===== config.mk =====
export PLATFORM = ihp-sg13g2
export DESIGN_NAME = valu_issue_ctrl
export DESIGN_NICKNAME = d
export VERILOG_FILES = /design/src/rtl/valu_pkg.sv /design/src/rtl/valu_issue_perf.sv /design/src/rtl/valu_issue_ctrl.sv
export SDC_FILE = /design/constraint.sdc
export NUM_CORES = 1
export LEC_CHECK = 0
export BUFFER_PORTS_ARGS = -buffer_cell sg13g2_buf_2
export CORE_ASPECT_RATIO = 1.5
export CORE_MARGIN = 17
export CORE_UTILIZATION = 25
export DETAILED_ROUTE_END_ITERATION = 7
export PLACE_DENSITY_LB_ADDON = 0.05
export SLEW_MARGIN = 20
export SYNTH_ARGS = -nofsm -noshare
export SYNTH_HDL_FRONTEND = slang
export SYNTH_SLANG_ARGS = --single-unit

===== constraint.sdc =====
create_clock -name clk -period 2.2 [get_ports clk]
set_input_delay 0.11 -clock clk [delete_from_list [all_inputs] [get_ports clk]]
set_output_delay 0.11 -clock clk [all_outputs]
set_load 0.02 [all_outputs]

===== src/rtl/valu_pkg.sv =====
// Shared definitions for the vector ALU issue/retire sequencer.
// Holds the ALU opcode constants, the default vector geometry, the packed
// vector type and the sequencer state encoding.
package valu_pkg;

    localparam int unsigned DATA_WIDTH    = 8;
    localparam int unsigned LANES         = 8;
    localparam int unsigned SELECTOR_SIZE = 4;

    localparam logic [SELECTOR_SIZE-1:0] OP_VADD  = 4'b0100;
    localparam logic [SELECTOR_SIZE-1:0] OP_VADDI = 4'b1100;
    localparam logic [SELECTOR_SIZE-1:0] OP_VSUB  = 4'b1101;
    localparam logic [SELECTOR_SIZE-1:0] OP_VFMUL = 4'b0101;

    typedef logic [LANES-1:0][DATA_WIDTH-1:0] vec_t;

    typedef enum logic [1:0] {
        IDLE,
        EXEC,
        HOLD
    } issue_state_e;

endpackage


===== src/rtl/valu_issue_perf.sv =====
// Performance counters for the vector ALU sequencer.
// Ports:
//   clk, rst_n   clock and asynchronous active-low reset
//   wb_valid     writeback result presented
//   wb_ready     writeback consumes the result
//   perf_ops     count of writeback handshakes (wraps at 2^32)
//   perf_stall   count of cycles with wb_valid=1 and wb_ready=0 (wraps at 2^32)
module valu_issue_perf (
    input  logic        clk,
    input  logic        rst_n,
    input  logic        wb_valid,
    input  logic        wb_ready,
    output logic [31:0] perf_ops,
    output logic [31:0] perf_stall
);

    always_ff @(posedge clk or negedge rst_n) begin
        if (!rst_n) begin
            perf_ops   <= '0;
            perf_stall <= '0;
        end else begin
            if (wb_valid && wb_ready) begin
                perf_ops <= perf_ops + 32'd1;
            end
            if (wb_valid && !wb_ready) begin
                perf_stall <= perf_stall + 32'd1;
            end
        end
    end

endmodule


===== src/rtl/valu_issue_ctrl.sv =====
// Issue/retire sequencer for the vector ALU.
// Accepts one op from decode (in_valid/in_ready), registers selector and
// operands onto alu_sel/alu_a/alu_b, holds them for an opcode-dependent
// latency, captures alu_out and offers it to writeback (wb_valid/wb_ready).
// Ports:
//   clk, rst_n                 clock and asynchronous active-low reset
//   in_valid/in_ready          decode handshake; in_op, in_rd, in_a, in_b payload
//   alu_sel, alu_a, alu_b      registered drive to the combinational ALU
//   alu_out                    ALU result
//   wb_valid/wb_ready          writeback handshake; wb_rd, wb_data payload
//   busy                       sequencer not idle
//   perf_ops, perf_stall       performance counters (only with VALU_ISSUE_PERF_EN)
// Optional feature macro: VALU_ISSUE_PERF_EN.
module valu_issue_ctrl
    import valu_pkg::*;
#(
    parameter int unsigned DATA_WIDTH    = valu_pkg::DATA_WIDTH,
    parameter int unsigned LANES         = valu_pkg::LANES,
    parameter int unsigned SELECTOR_SIZE = valu_pkg::SELECTOR_SIZE,
    parameter int unsigned REG_AW        = 4,
    parameter int unsigned ADD_LAT       = 1,
    parameter int unsigned MUL_LAT       = 3
) (
    input  logic                             clk,
    input  logic                             rst_n,
    input  logic                             in_valid,
    output logic                             in_ready,
    input  logic [SELECTOR_SIZE-1:0]         in_op,
    input  logic [REG_AW-1:0]                in_rd,
    input  logic [LANES-1:0][DATA_WIDTH-1:0] in_a,
    input  logic [LANES-1:0][DATA_WIDTH-1:0] in_b,
    output logic [SELECTOR_SIZE-1:0]         alu_sel,
    output logic [LANES-1:0][DATA_WIDTH-1:0] alu_a,
    output logic [LANES-1:0][DATA_WIDTH-1:0] alu_b,
    input  logic [LANES-1:0][DATA_WIDTH-1:0] alu_out,
    output logic                             wb_valid,
    input  logic                             wb_ready,
    output logic [REG_AW-1:0]                wb_rd,
    output logic [LANES-1:0][DATA_WIDTH-1:0] wb_data,
`ifdef VALU_ISSUE_PERF_EN
    output logic [31:0]                      perf_ops,
    output logic [31:0]                      perf_stall,
`endif
    output logic                             busy
);

    localparam int unsigned MAX_LAT = (MUL_LAT > ADD_LAT) ? MUL_LAT : ADD_LAT;
    localparam int unsigned CNT_W   = $clog2(MAX_LAT + 1);

    issue_state_e      state;
    logic [CNT_W-1:0]  cnt;
    logic [REG_AW-1:0] rd_reg;
    logic              accept;

    // Cycles left after the accept edge; unknown opcodes take the add latency.
    function automatic logic [CNT_W-1:0] lat_m1(input logic [SELECTOR_SIZE-1:0] op);
        if (op == OP_VFMUL) begin
            return CNT_W'(MUL_LAT - 1);
        end
        return CNT_W'(ADD_LAT - 1);
    endfunction

    assign in_ready = (state == IDLE) || ((state == HOLD) && wb_ready);
    assign accept   = in_valid && in_ready;
    assign busy     = (state != IDLE);

    always_ff @(posedge clk or negedge rst_n) begin
        if (!rst_n) begin
            state    <= IDLE;
            cnt      <= '0;
            rd_reg   <= '0;
            alu_sel  <= '0;
            alu_a    <= '0;
            alu_b    <= '0;
            wb_valid <= 1'b0;
            wb_rd    <= '0;
            wb_data  <= '0;
        end else begin
            case (state)
                IDLE: begin
                    if (accept) begin
                        alu_sel <= in_op;
                        alu_a   <= in_a;
                        alu_b   <= in_b;
                        rd_reg  <= in_rd;
                        cnt     <= lat_m1(in_op);
                        state   <= EXEC;
                    end
                end
                EXEC: begin
                    if (cnt != '0) begin
                        cnt <= cnt - 1'b1;
                    end else begin
                        wb_data  <= alu_out;
                        wb_rd    <= rd_reg;
                        wb_valid <= 1'b1;
                        state    <= HOLD;
                    end
                end
                HOLD: begin
                    if (wb_ready) begin
                        wb_valid <= 1'b0;
                        // Retire and accept share this edge when decode is waiting.
                        if (in_valid) begin
                            alu_sel <= in_op;
                            alu_a   <= in_a;
                            alu_b   <= in_b;
                            rd_reg  <= in_rd;
                            cnt     <= lat_m1(in_op);
                            state   <= EXEC;
                        end else begin
                            state <= IDLE;
                        end
                    end
                end
                default: state <= IDLE;
            endcase
        end
    end

`ifdef VALU_ISSUE_PERF_EN
    valu_issue_perf u_perf (
        .clk        (clk),
        .rst_n      (rst_n),
        .wb_valid   (wb_valid),
        .wb_ready   (wb_ready),
        .perf_ops   (perf_ops),
        .perf_stall (perf_stall)
    );
`endif

endmodule


===== ihp-sg13g2_excerpts/config.mk =====
# Some lines of ihp-sg13g2/config.mk
# A value set with ?= is a default, which the design's own settings replace.
export DONT_USE_CELLS += \
sg13g2_lgcp_1 \
sg13g2_sighold \
sg13g2_slgcp_1 \
sg13g2_dfrbp_2
export MIN_ROUTING_LAYER    ?= Metal2
export MAX_ROUTING_LAYER    ?= Metal5

===== ihp-sg13g2_excerpts/tech.lef =====
# Some lines of ihp-sg13g2/lef/sg13g2_tech.lef
LAYER Metal2
  TYPE ROUTING ;
  DIRECTION VERTICAL ;
  PITCH 0.48 ;
  WIDTH 0.20 ;
END Metal2
LAYER Metal3
  TYPE ROUTING ;
  DIRECTION HORIZONTAL ;
  PITCH 0.42 ;
  WIDTH 0.20 ;
END Metal3
LAYER Metal4
  TYPE ROUTING ;
  DIRECTION VERTICAL ;
  PITCH 0.48 ;
  WIDTH 0.20 ;
END Metal4
LAYER Metal5
  TYPE ROUTING ;
  DIRECTION HORIZONTAL ;
  PITCH 0.42 ;
  WIDTH 0.20 ;
END Metal5
# Some lines of ihp-sg13g2/lef/sg13g2_stdcell.lef
SITE CoreSite
  CLASS CORE ;
  SIZE 0.48 BY 3.78 ;
END CoreSite

===== ihp-sg13g2_excerpts/setRC.tcl =====
# Some lines of ihp-sg13g2/setRC.tcl
# Resistance in kohm and capacitance in pF, per um of wire. Final timing uses extracted values instead.
set_layer_rc -layer Metal2 -resistance 2.53519E-03 -capacitance 1.69121E-04
set_layer_rc -layer Metal3 -resistance 1.54329E-03 -capacitance 1.82832E-04
set_layer_rc -layer Metal4 -resistance 6.31424E-04 -capacitance 1.66454E-04
set_layer_rc -layer Metal5 -resistance 6.84051E-04 -capacitance 8.57431E-05
set_wire_rc -signal -resistance 2.07259E-03 -capacitance 1.73072E-04
set_wire_rc -clock -resistance 2.48603E-03 -capacitance 1.44812E-04

===== ihp-sg13g2_excerpts/cells.lib =====
/* An excerpt, not the whole library; the values are those that the flow read. Cells: for some kinds
   of gate, the type with the most instances after synthesis. Some cells of the worst setup path
   after layout are included. Delay tables are given for some arcs of that path, cut to the rows and
   columns near its slews and loads. Of an arc's conditions, only those that set its delay on the
   path are kept. Further tables are examples, with their first few index points only. Other cells,
   attributes and tables are omitted. */
/* ihp-sg13g2/lib/sg13g2_stdcell_typ_1p20V_25C.lib */
library (sg13g2_stdcell_typ_1p20V_25C) {
  delay_model : table_lookup;
  capacitive_load_unit (1,pf);
  leakage_power_unit : "1pW";
  time_unit : "1ns";
  voltage_unit : "1V";
  input_threshold_pct_fall : 50;
  input_threshold_pct_rise : 50;
  nom_temperature : 25;
  nom_voltage : 1.2;
  output_threshold_pct_fall : 50;
  output_threshold_pct_rise : 50;
  slew_lower_threshold_pct_fall : 20;
  slew_lower_threshold_pct_rise : 20;
  slew_upper_threshold_pct_fall : 80;
  slew_upper_threshold_pct_rise : 80;
  operating_conditions (sg13g2_stdcell_typ_1p20V_25C) {
    process : 1;
    temperature : 25;
    voltage : 1.2;
  }
  lu_table_template (TIMING_DELAY_7x7ds1) {
    variable_1 : input_net_transition;
    variable_2 : total_output_net_capacitance;
  }
  power_lut_template (passive_POWER_7x1ds1) {
    variable_1 : input_transition_time;
  }
  cell (sg13g2_buf_1) {
    area : 7.2576;
    pin (X) {
      direction : "output";
      function : "A";
      timing () {
        related_pin : "A";
        timing_sense : positive_unate;
        timing_type : combinational;
        cell_rise (TIMING_DELAY_7x7ds1) {
          index_1 ("0.0186, 0.0966, 0.174, 0.3294");
          index_2 ("0.039, 0.0648");
          values ( \
            "0.158891, 0.230819", \
            "0.192875, 0.26469", \
            "0.214343, 0.286279", \
            "0.246186, 0.317797" \
          );
        }
      }
    }
    pin (A) {
      direction : "input";
      capacitance : 0.00226339;
    }
  }
  cell (sg13g2_buf_2) {
    area : 9.072;
    pin (X) {
      direction : "output";
      function : "A";
      timing () {
        related_pin : "A";
        timing_sense : positive_unate;
        timing_type : combinational;
        cell_rise (TIMING_DELAY_7x7ds1) {
          index_1 ("0.0186, 0.0966");
          index_2 ("0.001, 0.0468");
          values ( \
            "0.0560683, 0.126202", \
            "0.0935084, 0.164723" \
          );
        }
      }
    }
    pin (A) {
      direction : "input";
      capacitance : 0.00261926;
    }
  }
  cell (sg13g2_buf_4) {
    area : 14.5152;
    pin (X) {
      direction : "output";
      function : "A";
      timing () {
        related_pin : "A";
        timing_sense : positive_unate;
        timing_type : combinational;
        cell_rise (TIMING_DELAY_7x7ds1) {
          index_1 ("0.174, 0.3294");
          index_2 ("0.001, 0.0936");
          values ( \
            "0.142069, 0.221334", \
            "0.186016, 0.270647" \
          );
        }
      }
    }
    pin (A) {
      direction : "input";
      capacitance : 0.00370215;
    }
  }
  cell (sg13g2_buf_8) {
    area : 23.5872;
    cell_leakage_power : 692.69;
    pin (X) {
      direction : "output";
      function : "A";
    }
    pin (A) {
      direction : "input";
      capacitance : 0.00856578;
    }
  }
  cell (sg13g2_dfrbpq_1) {
    area : 48.9888;
    cell_leakage_power : 510.516;
    pin (Q) {
      direction : "output";
      function : "IQ";
    }
    pin (CLK) {
      direction : "input";
      capacitance : 0.00276968;
      internal_power () {
        rise_power (passive_POWER_7x1ds1) {
          index_1 ("0.0186, 0.0966, 0.174");
          values ( \
            "0.0110468, 0.0106605, 0.0106869" \
          );
        }
      }
    }
    pin (D) {
      direction : "input";
      capacitance : 0.00141962;
    }
    pin (RESET_B) {
      direction : "input";
      capacitance : 0.00508666;
    }
    ff (IQ,IQN) {
      clear : "RESET_B'";
      clocked_on : "CLK";
      next_state : "D";
    }
  }
  cell (sg13g2_dlygate4sd3_1) {
    area : 16.3296;
    pin (X) {
      direction : "output";
      function : "A";
      timing () {
        related_pin : "A";
        timing_sense : positive_unate;
        timing_type : combinational;
        cell_rise (TIMING_DELAY_7x7ds1) {
          index_1 ("0.0186, 0.0966, 0.174");
          index_2 ("0.001, 0.0234, 0.039");
          values ( \
            "0.345051, 0.422955, 0.467798", \
            "0.385669, 0.463611, 0.508373", \
            "0.415674, 0.493533, 0.53849" \
          );
        }
      }
    }
    pin (A) {
      direction : "input";
      capacitance : 0.00150175;
    }
  }
  cell (sg13g2_inv_1) {
    area : 5.4432;
    cell_leakage_power : 63.0032;
    pin (Y) {
      direction : "output";
      function : "!(A)";
    }
    pin (A) {
      direction : "input";
      capacitance : 0.00286745;
    }
  }
  cell (sg13g2_mux2_1) {
    area : 18.144;
    cell_leakage_power : 246.339;
    pin (X) {
      direction : "output";
      function : "(!S*A0)+(S*A1)";
      timing () {
        related_pin : "S";
        timing_sense : negative_unate;
        timing_type : combinational;
        when : "(A0 * !A1)";
        cell_fall (TIMING_DELAY_7x7ds1) {
          index_1 ("0.0966, 0.174, 0.3294");
          index_2 ("0.001, 0.0234");
          values ( \
            "0.171992, 0.237997", \
            "0.193266, 0.259153", \
            "0.223782, 0.289763" \
          );
        }
      }
    }
    pin (A0) {
      direction : "input";
      capacitance : 0.00278055;
    }
    pin (A1) {
      direction : "input";
      capacitance : 0.00288461;
    }
    pin (S) {
      direction : "input";
      capacitance : 0.00505031;
    }
  }
  cell (sg13g2_nand2b_1) {
    area : 9.072;
    cell_leakage_power : 128.618;
    pin (Y) {
      direction : "output";
      function : "!(!A_N*B)";
    }
    pin (A_N) {
      direction : "input";
      capacitance : 0.00224218;
    }
    pin (B) {
      direction : "input";
      capacitance : 0.00302537;
    }
  }
  cell (sg13g2_nor2b_2) {
    area : 12.7008;
    pin (Y) {
      direction : "output";
      function : "!(A+!B_N)";
      timing () {
        related_pin : "A";
        timing_sense : negative_unate;
        timing_type : combinational;
        cell_fall (TIMING_DELAY_7x7ds1) {
          index_1 ("0.0186, 0.0966");
          index_2 ("0.001, 0.0468");
          values ( \
            "0.0200522, 0.0762119", \
            "0.0392955, 0.122412" \
          );
        }
      }
    }
    pin (A) {
      direction : "input";
      capacitance : 0.00567165;
    }
    pin (B_N) {
      direction : "input";
      capacitance : 0.00268047;
    }
  }
}

=== The excerpt's cells in the synthesized netlist ===
{| class="wikitable"
|+ Cells by type
! library cell !! count !! area of all instances (um^2)
|-
| dfrbpq_1 || 209 || 10238.7
|-
| mux2_1 || 205 || 3719.5
|-
| buf_8 || 15 || 353.8
|-
| inv_1 || 5 || 27.2
|-
| nand2b_1 || 4 || 36.3
|-
| nor2b_2 || 2 || 25.4
|-
| types not in the excerpt (10) || 22 || 528.0
|-
| all cells || 462 || 14928.9
|}

=== Cell delays on the worst setup path of the routed design ===
Extracted parasitics: loads include the wires, and delays are computed at the effective capacitance, not at the whole load.

* Path type: input-to-reg
* Input arrival: 0.1100 ns

{| class="wikitable"
|+ Arcs
! library cell !! arc !! transitions !! input wire delay (ns) !! input transition (ns) !! fanout !! load capacitance (pF) !! arc delay (ns) !! output arrival (ns)
|-
| dlygate4sd3_1 || A to X || rise to rise || 0.0001 || 0.0002 || 1 || 0.0095 || 0.3651 || 0.4752
|-
| buf_2 || A to X || rise to rise || 0.0002 || 0.0579 || 3 || 0.0144 || 0.0956 || 0.5709
|-
| nor2b_2 || A to Y || rise to fall || 0.0002 || 0.0410 || 2 || 0.0099 || 0.0380 || 0.6091
|-
| nor3_2 || C to Y || fall to rise || 0.0001 || 0.0333 || 2 || 0.0286 || 0.1760 || 0.7851
|-
| buf_4 || A to X || rise to rise || 0.0010 || 0.2071 || 4 || 0.0141 || 0.1628 || 0.9489
|-
| buf_1 || A to X || rise to rise || 0.0001 || 0.0398 || 8 || 0.0478 || 0.1921 || 1.1411
|-
| buf_1 || A to X || rise to rise || 0.0007 || 0.1992 || 8 || 0.0565 || 0.2679 || 1.4097
|-
| mux2_1 || S to X || rise to fall || 0.0007 || 0.2346 || 1 || 0.0030 || 0.2112 || 1.6216
|}

* Arrival time: 1.6216 ns
* Data required time: 2.3300 ns
* Setup slack: 0.7084 ns

==> impl_metrics.py <==
metrics = {
    "pwr": {
        "power_w": 0.0157,
        "ir_drop_uv": 6260,
        "p_switching_w": 0.00389,
        "p_leak_nw": 2580,
        "swShare": 0.247,
        "comb_power_share": 0.272,
        "clock_power_share": 0.214,
        "p_int_w": 0.0119,
        "power_frac_seq": 0.514,
        "power_density_mw_per_mm2": 788,
    },
    "route": {
        "drt-total-wl_um": 38100,
        "wl_per_cell_um": 39.9,
        "post_drt_via_cell_ratio": 5.48,
        "drc": 0,
        "drt_iter0_markers": 147,
        "drtAntennaViolNets": 0,
        "vias": 5231,
        "drt_pre_antenna_iters": 4,
    },
    "worst_hold_path": {
        "hp-class": "in2reg",
    },
    "synthesis": {
        "syn-num-nets": 666,
        "yosys_warnings": 1,
        "netlist_instances": 462,
        "yosysSeqAreaShare": 0.686,
        "netlist-cell-type-count": 16,
        "synth_seq_cells": 209,
        "avgSynthCellArea_um2": 32.3,
        "netlist_area_mm2": 0.0149,
    },
    "cts": {
        "clk_latency_ns": 0.25,
        "cts_tree": "built",
        "cts_buffers": 32,
        "htree_levels": 2,
        "clock_sinks": 209,
        "cts.path.max_buffers": 3,
        "ctsResizeCount": 0,
        "path_clk_slew_ns": 0.03,
        "root_buffer": "buf_16",
    },
    "critical_path": {
        "critPathKind": "in2reg",
        "start_kind": "input pin",
        "r2r-start": "state[1]$_DFFE_PN0P_",
        "endpoint_kind": "flip-flop",
        "reg2reg_setup_slack_ns": 0.76,
        "cp-startpoint": "wb_ready",
        "cp_max_fo": 8,
        "rr_worst_depth": 6,
        "crit_end": "alu_b[8]$_DFFE_PN0P_",
        "worstPathArrival_ns": 1.62,
        "cp.required_ns": 2.33,
        "r2r-end": "alu_b[8]$_DFFE_PN0P_",
    },
    "cells_and_area": {
        "multi_input_area_mm2": 0.00390,
        "nFillCells": 3685,
        "drive_gt1_frac": 0.473,
        "diodes": 0,
        "register_area_mm2": 0.0102,
        "area_growth_pct": 33.9,
        "final_nets": 1158,
        "top_regs": "alu_a: 64 flops, alu_b: 64 flops, wb_data: 64 flops",
        "fin_area_mm2": 0.0200,
    },
    "status": {
        "status": "complete, no violations",
    },
    "grt": {
        "grt_pass1_wl_um": 53300,
        "grt_usage": 0.0625,
        "antenna_found_initial": 0,
        "overflow": 0,
        "grt_max_degree": 9,
        "grt_pass1_vias": 6260,
    },
    "placement": {
        "gp_congestion": 0.607,
        "numPortBuffers": 406,
        "dp_hpwl_um": 31800,
        "place_area_mm2": 0.0184,
    },
    "flow_run": {
        "drv_cap": 0,
    },
    "timing": {
        "fmax_mhz": 670,
        "hold_viol": 0,
        "skew_ns": 0.00740,
        "timing.setup.tns_ns": 0,
        "fanout_violations": 0,
        "rsz0062_at_grt": "no",
        "worstMarginPinSlew_ns": 0.355,
        "min_period_ns": 1.49,
        "slew_viol_final": 0,
        "fin_crit_sh": 0.678,
        "slew_headroom": 0.858,
        "finalSetupViolations": 0,
    },
    "floorplan": {
        "dieWidth_um": 234,
        "die_h_um": 333,
        "start_util": 0.254,
        "io_pins": 407,
        "dieArea_mm2": 0.0778,
        "core_mm2": 0.0587,
        "tap_cells": 0,
        "rows": 78,
    },
}
==> routing by layer <==
layer   wire length (um)  share of wire  track usage  up-vias
Metal1                 -              -            -     2795
Metal2             18500           0.49        0.137     2434
Metal3             19600           0.51        0.115        2
Metal4                 4        0.00010            0        0
Metal5                 0              0            0        -
==> critical path, cell delays in order <==
cell           delay, ns
dlygate4sd3_1       0.37
buf_2               0.10
nor2b_2             0.04
nor3_2              0.18
buf_4               0.16
buf_1               0.19
buf_1               0.27
mux2_1              0.21
==> how the worst min path moves through the flow <==
stage          cells after the start   startpoint                 endpoint
3_5_place_dp                       2     wb_ready     state[1]$_DFFE_PN0P_
6_report                           2     in_b[21]    alu_b[21]$_DFFE_PN0P_
5_1_grt                            2  alu_out[45]  wb_data[45]$_DFFE_PN0P_
4_1_cts                            2  alu_out[51]  wb_data[51]$_DFFE_PN0P_
3_3_place_gp                       2     wb_ready     state[1]$_DFFE_PN0P_
2_1_floorplan                      1     wb_ready     state[1]$_DFFE_PN0P_
==> layout make-up <==
class                   count  share of cell area
clock buffers              34              0.0771
clock inverters             1            0.000272
inverters                   5             0.00136
multi-input cells         224               0.195
flip-flops and latches    209               0.512
repair buffers            482               0.214
==> synth_stat cells (all sizes together) <==
library cell | instances | share of area
inv | 5 | 0.0018
nor2 | 3 | 0.0015
o21ai | 3 | 0.0018
mux2 | 205 | 0.25
nand3 | 1 | 0.00061
buf | 24 | 0.051
dfrbpq | 209 | 0.69
nand2 | 2 | 0.0012
or2 | 1 | 0.00061
nor2b | 2 | 0.0017
a21oi | 1 | 0.00061
nor3 | 2 | 0.0017
nand2b | 4 | 0.0024
==> through the flow <==
step	utilization	hold slack, ns	worst slack (ns)	cells
after floorplan	-	0.191	1.29	462
after global placement	0.314	0.292	0.729	919
after detailed placement	0.314	0.287	0.694	919
after CTS	0.340	0.00342	0.666	955
after global routing	0.340	0.000239	0.568	955
final	0.340	0.0478	0.708	955
==> power by group through the flow <==
stage / Clock (W) / Combinational (W) / Sequential, W
2_1_floorplan: 0 / 0.00182 / 0.00892
4_1_cts: 0.00344 / 0.00438 / 0.00812
3_3_place_gp: 0 / 0.00437 / 0.00817
3_5_place_dp: 0 / 0.00439 / 0.00812
5_1_grt: 0.00358 / 0.00459 / 0.00825
6_report: 0.00337 / 0.00428 / 0.00809
==> cell usage in the layout, fill, tap and decap left out, types with 2 or more instances in the layout <==
| master | count |
|---|---|
| dfrbpq_1 | 209 |
| mux2_1 | 205 |
| buf_1 | 67 |
| nor2_1 | 3 |
| buf_2 | 412 |
| nand2b_1 | 4 |
| buf_16 | 34 |
| inv_1 | 6 |
| nor2b_2 | 2 |
| o21ai_1 | 3 |
==> cell families after synthesis <==
logic type             synth area share
DFF                               0.686
and+or+nand+nor                 0.00972
muxes                             0.249
buffers and inverters            0.0529
AOI/OAI and AO/OA               0.00243
==> timing repair <==
action,in CTS,in global routing
setup buffers,0,0
endpoints found under the hold margin,1,0
hold buffers,1,0
setup endpoints to repair,0,0
(Power assumes the default switching activity.)
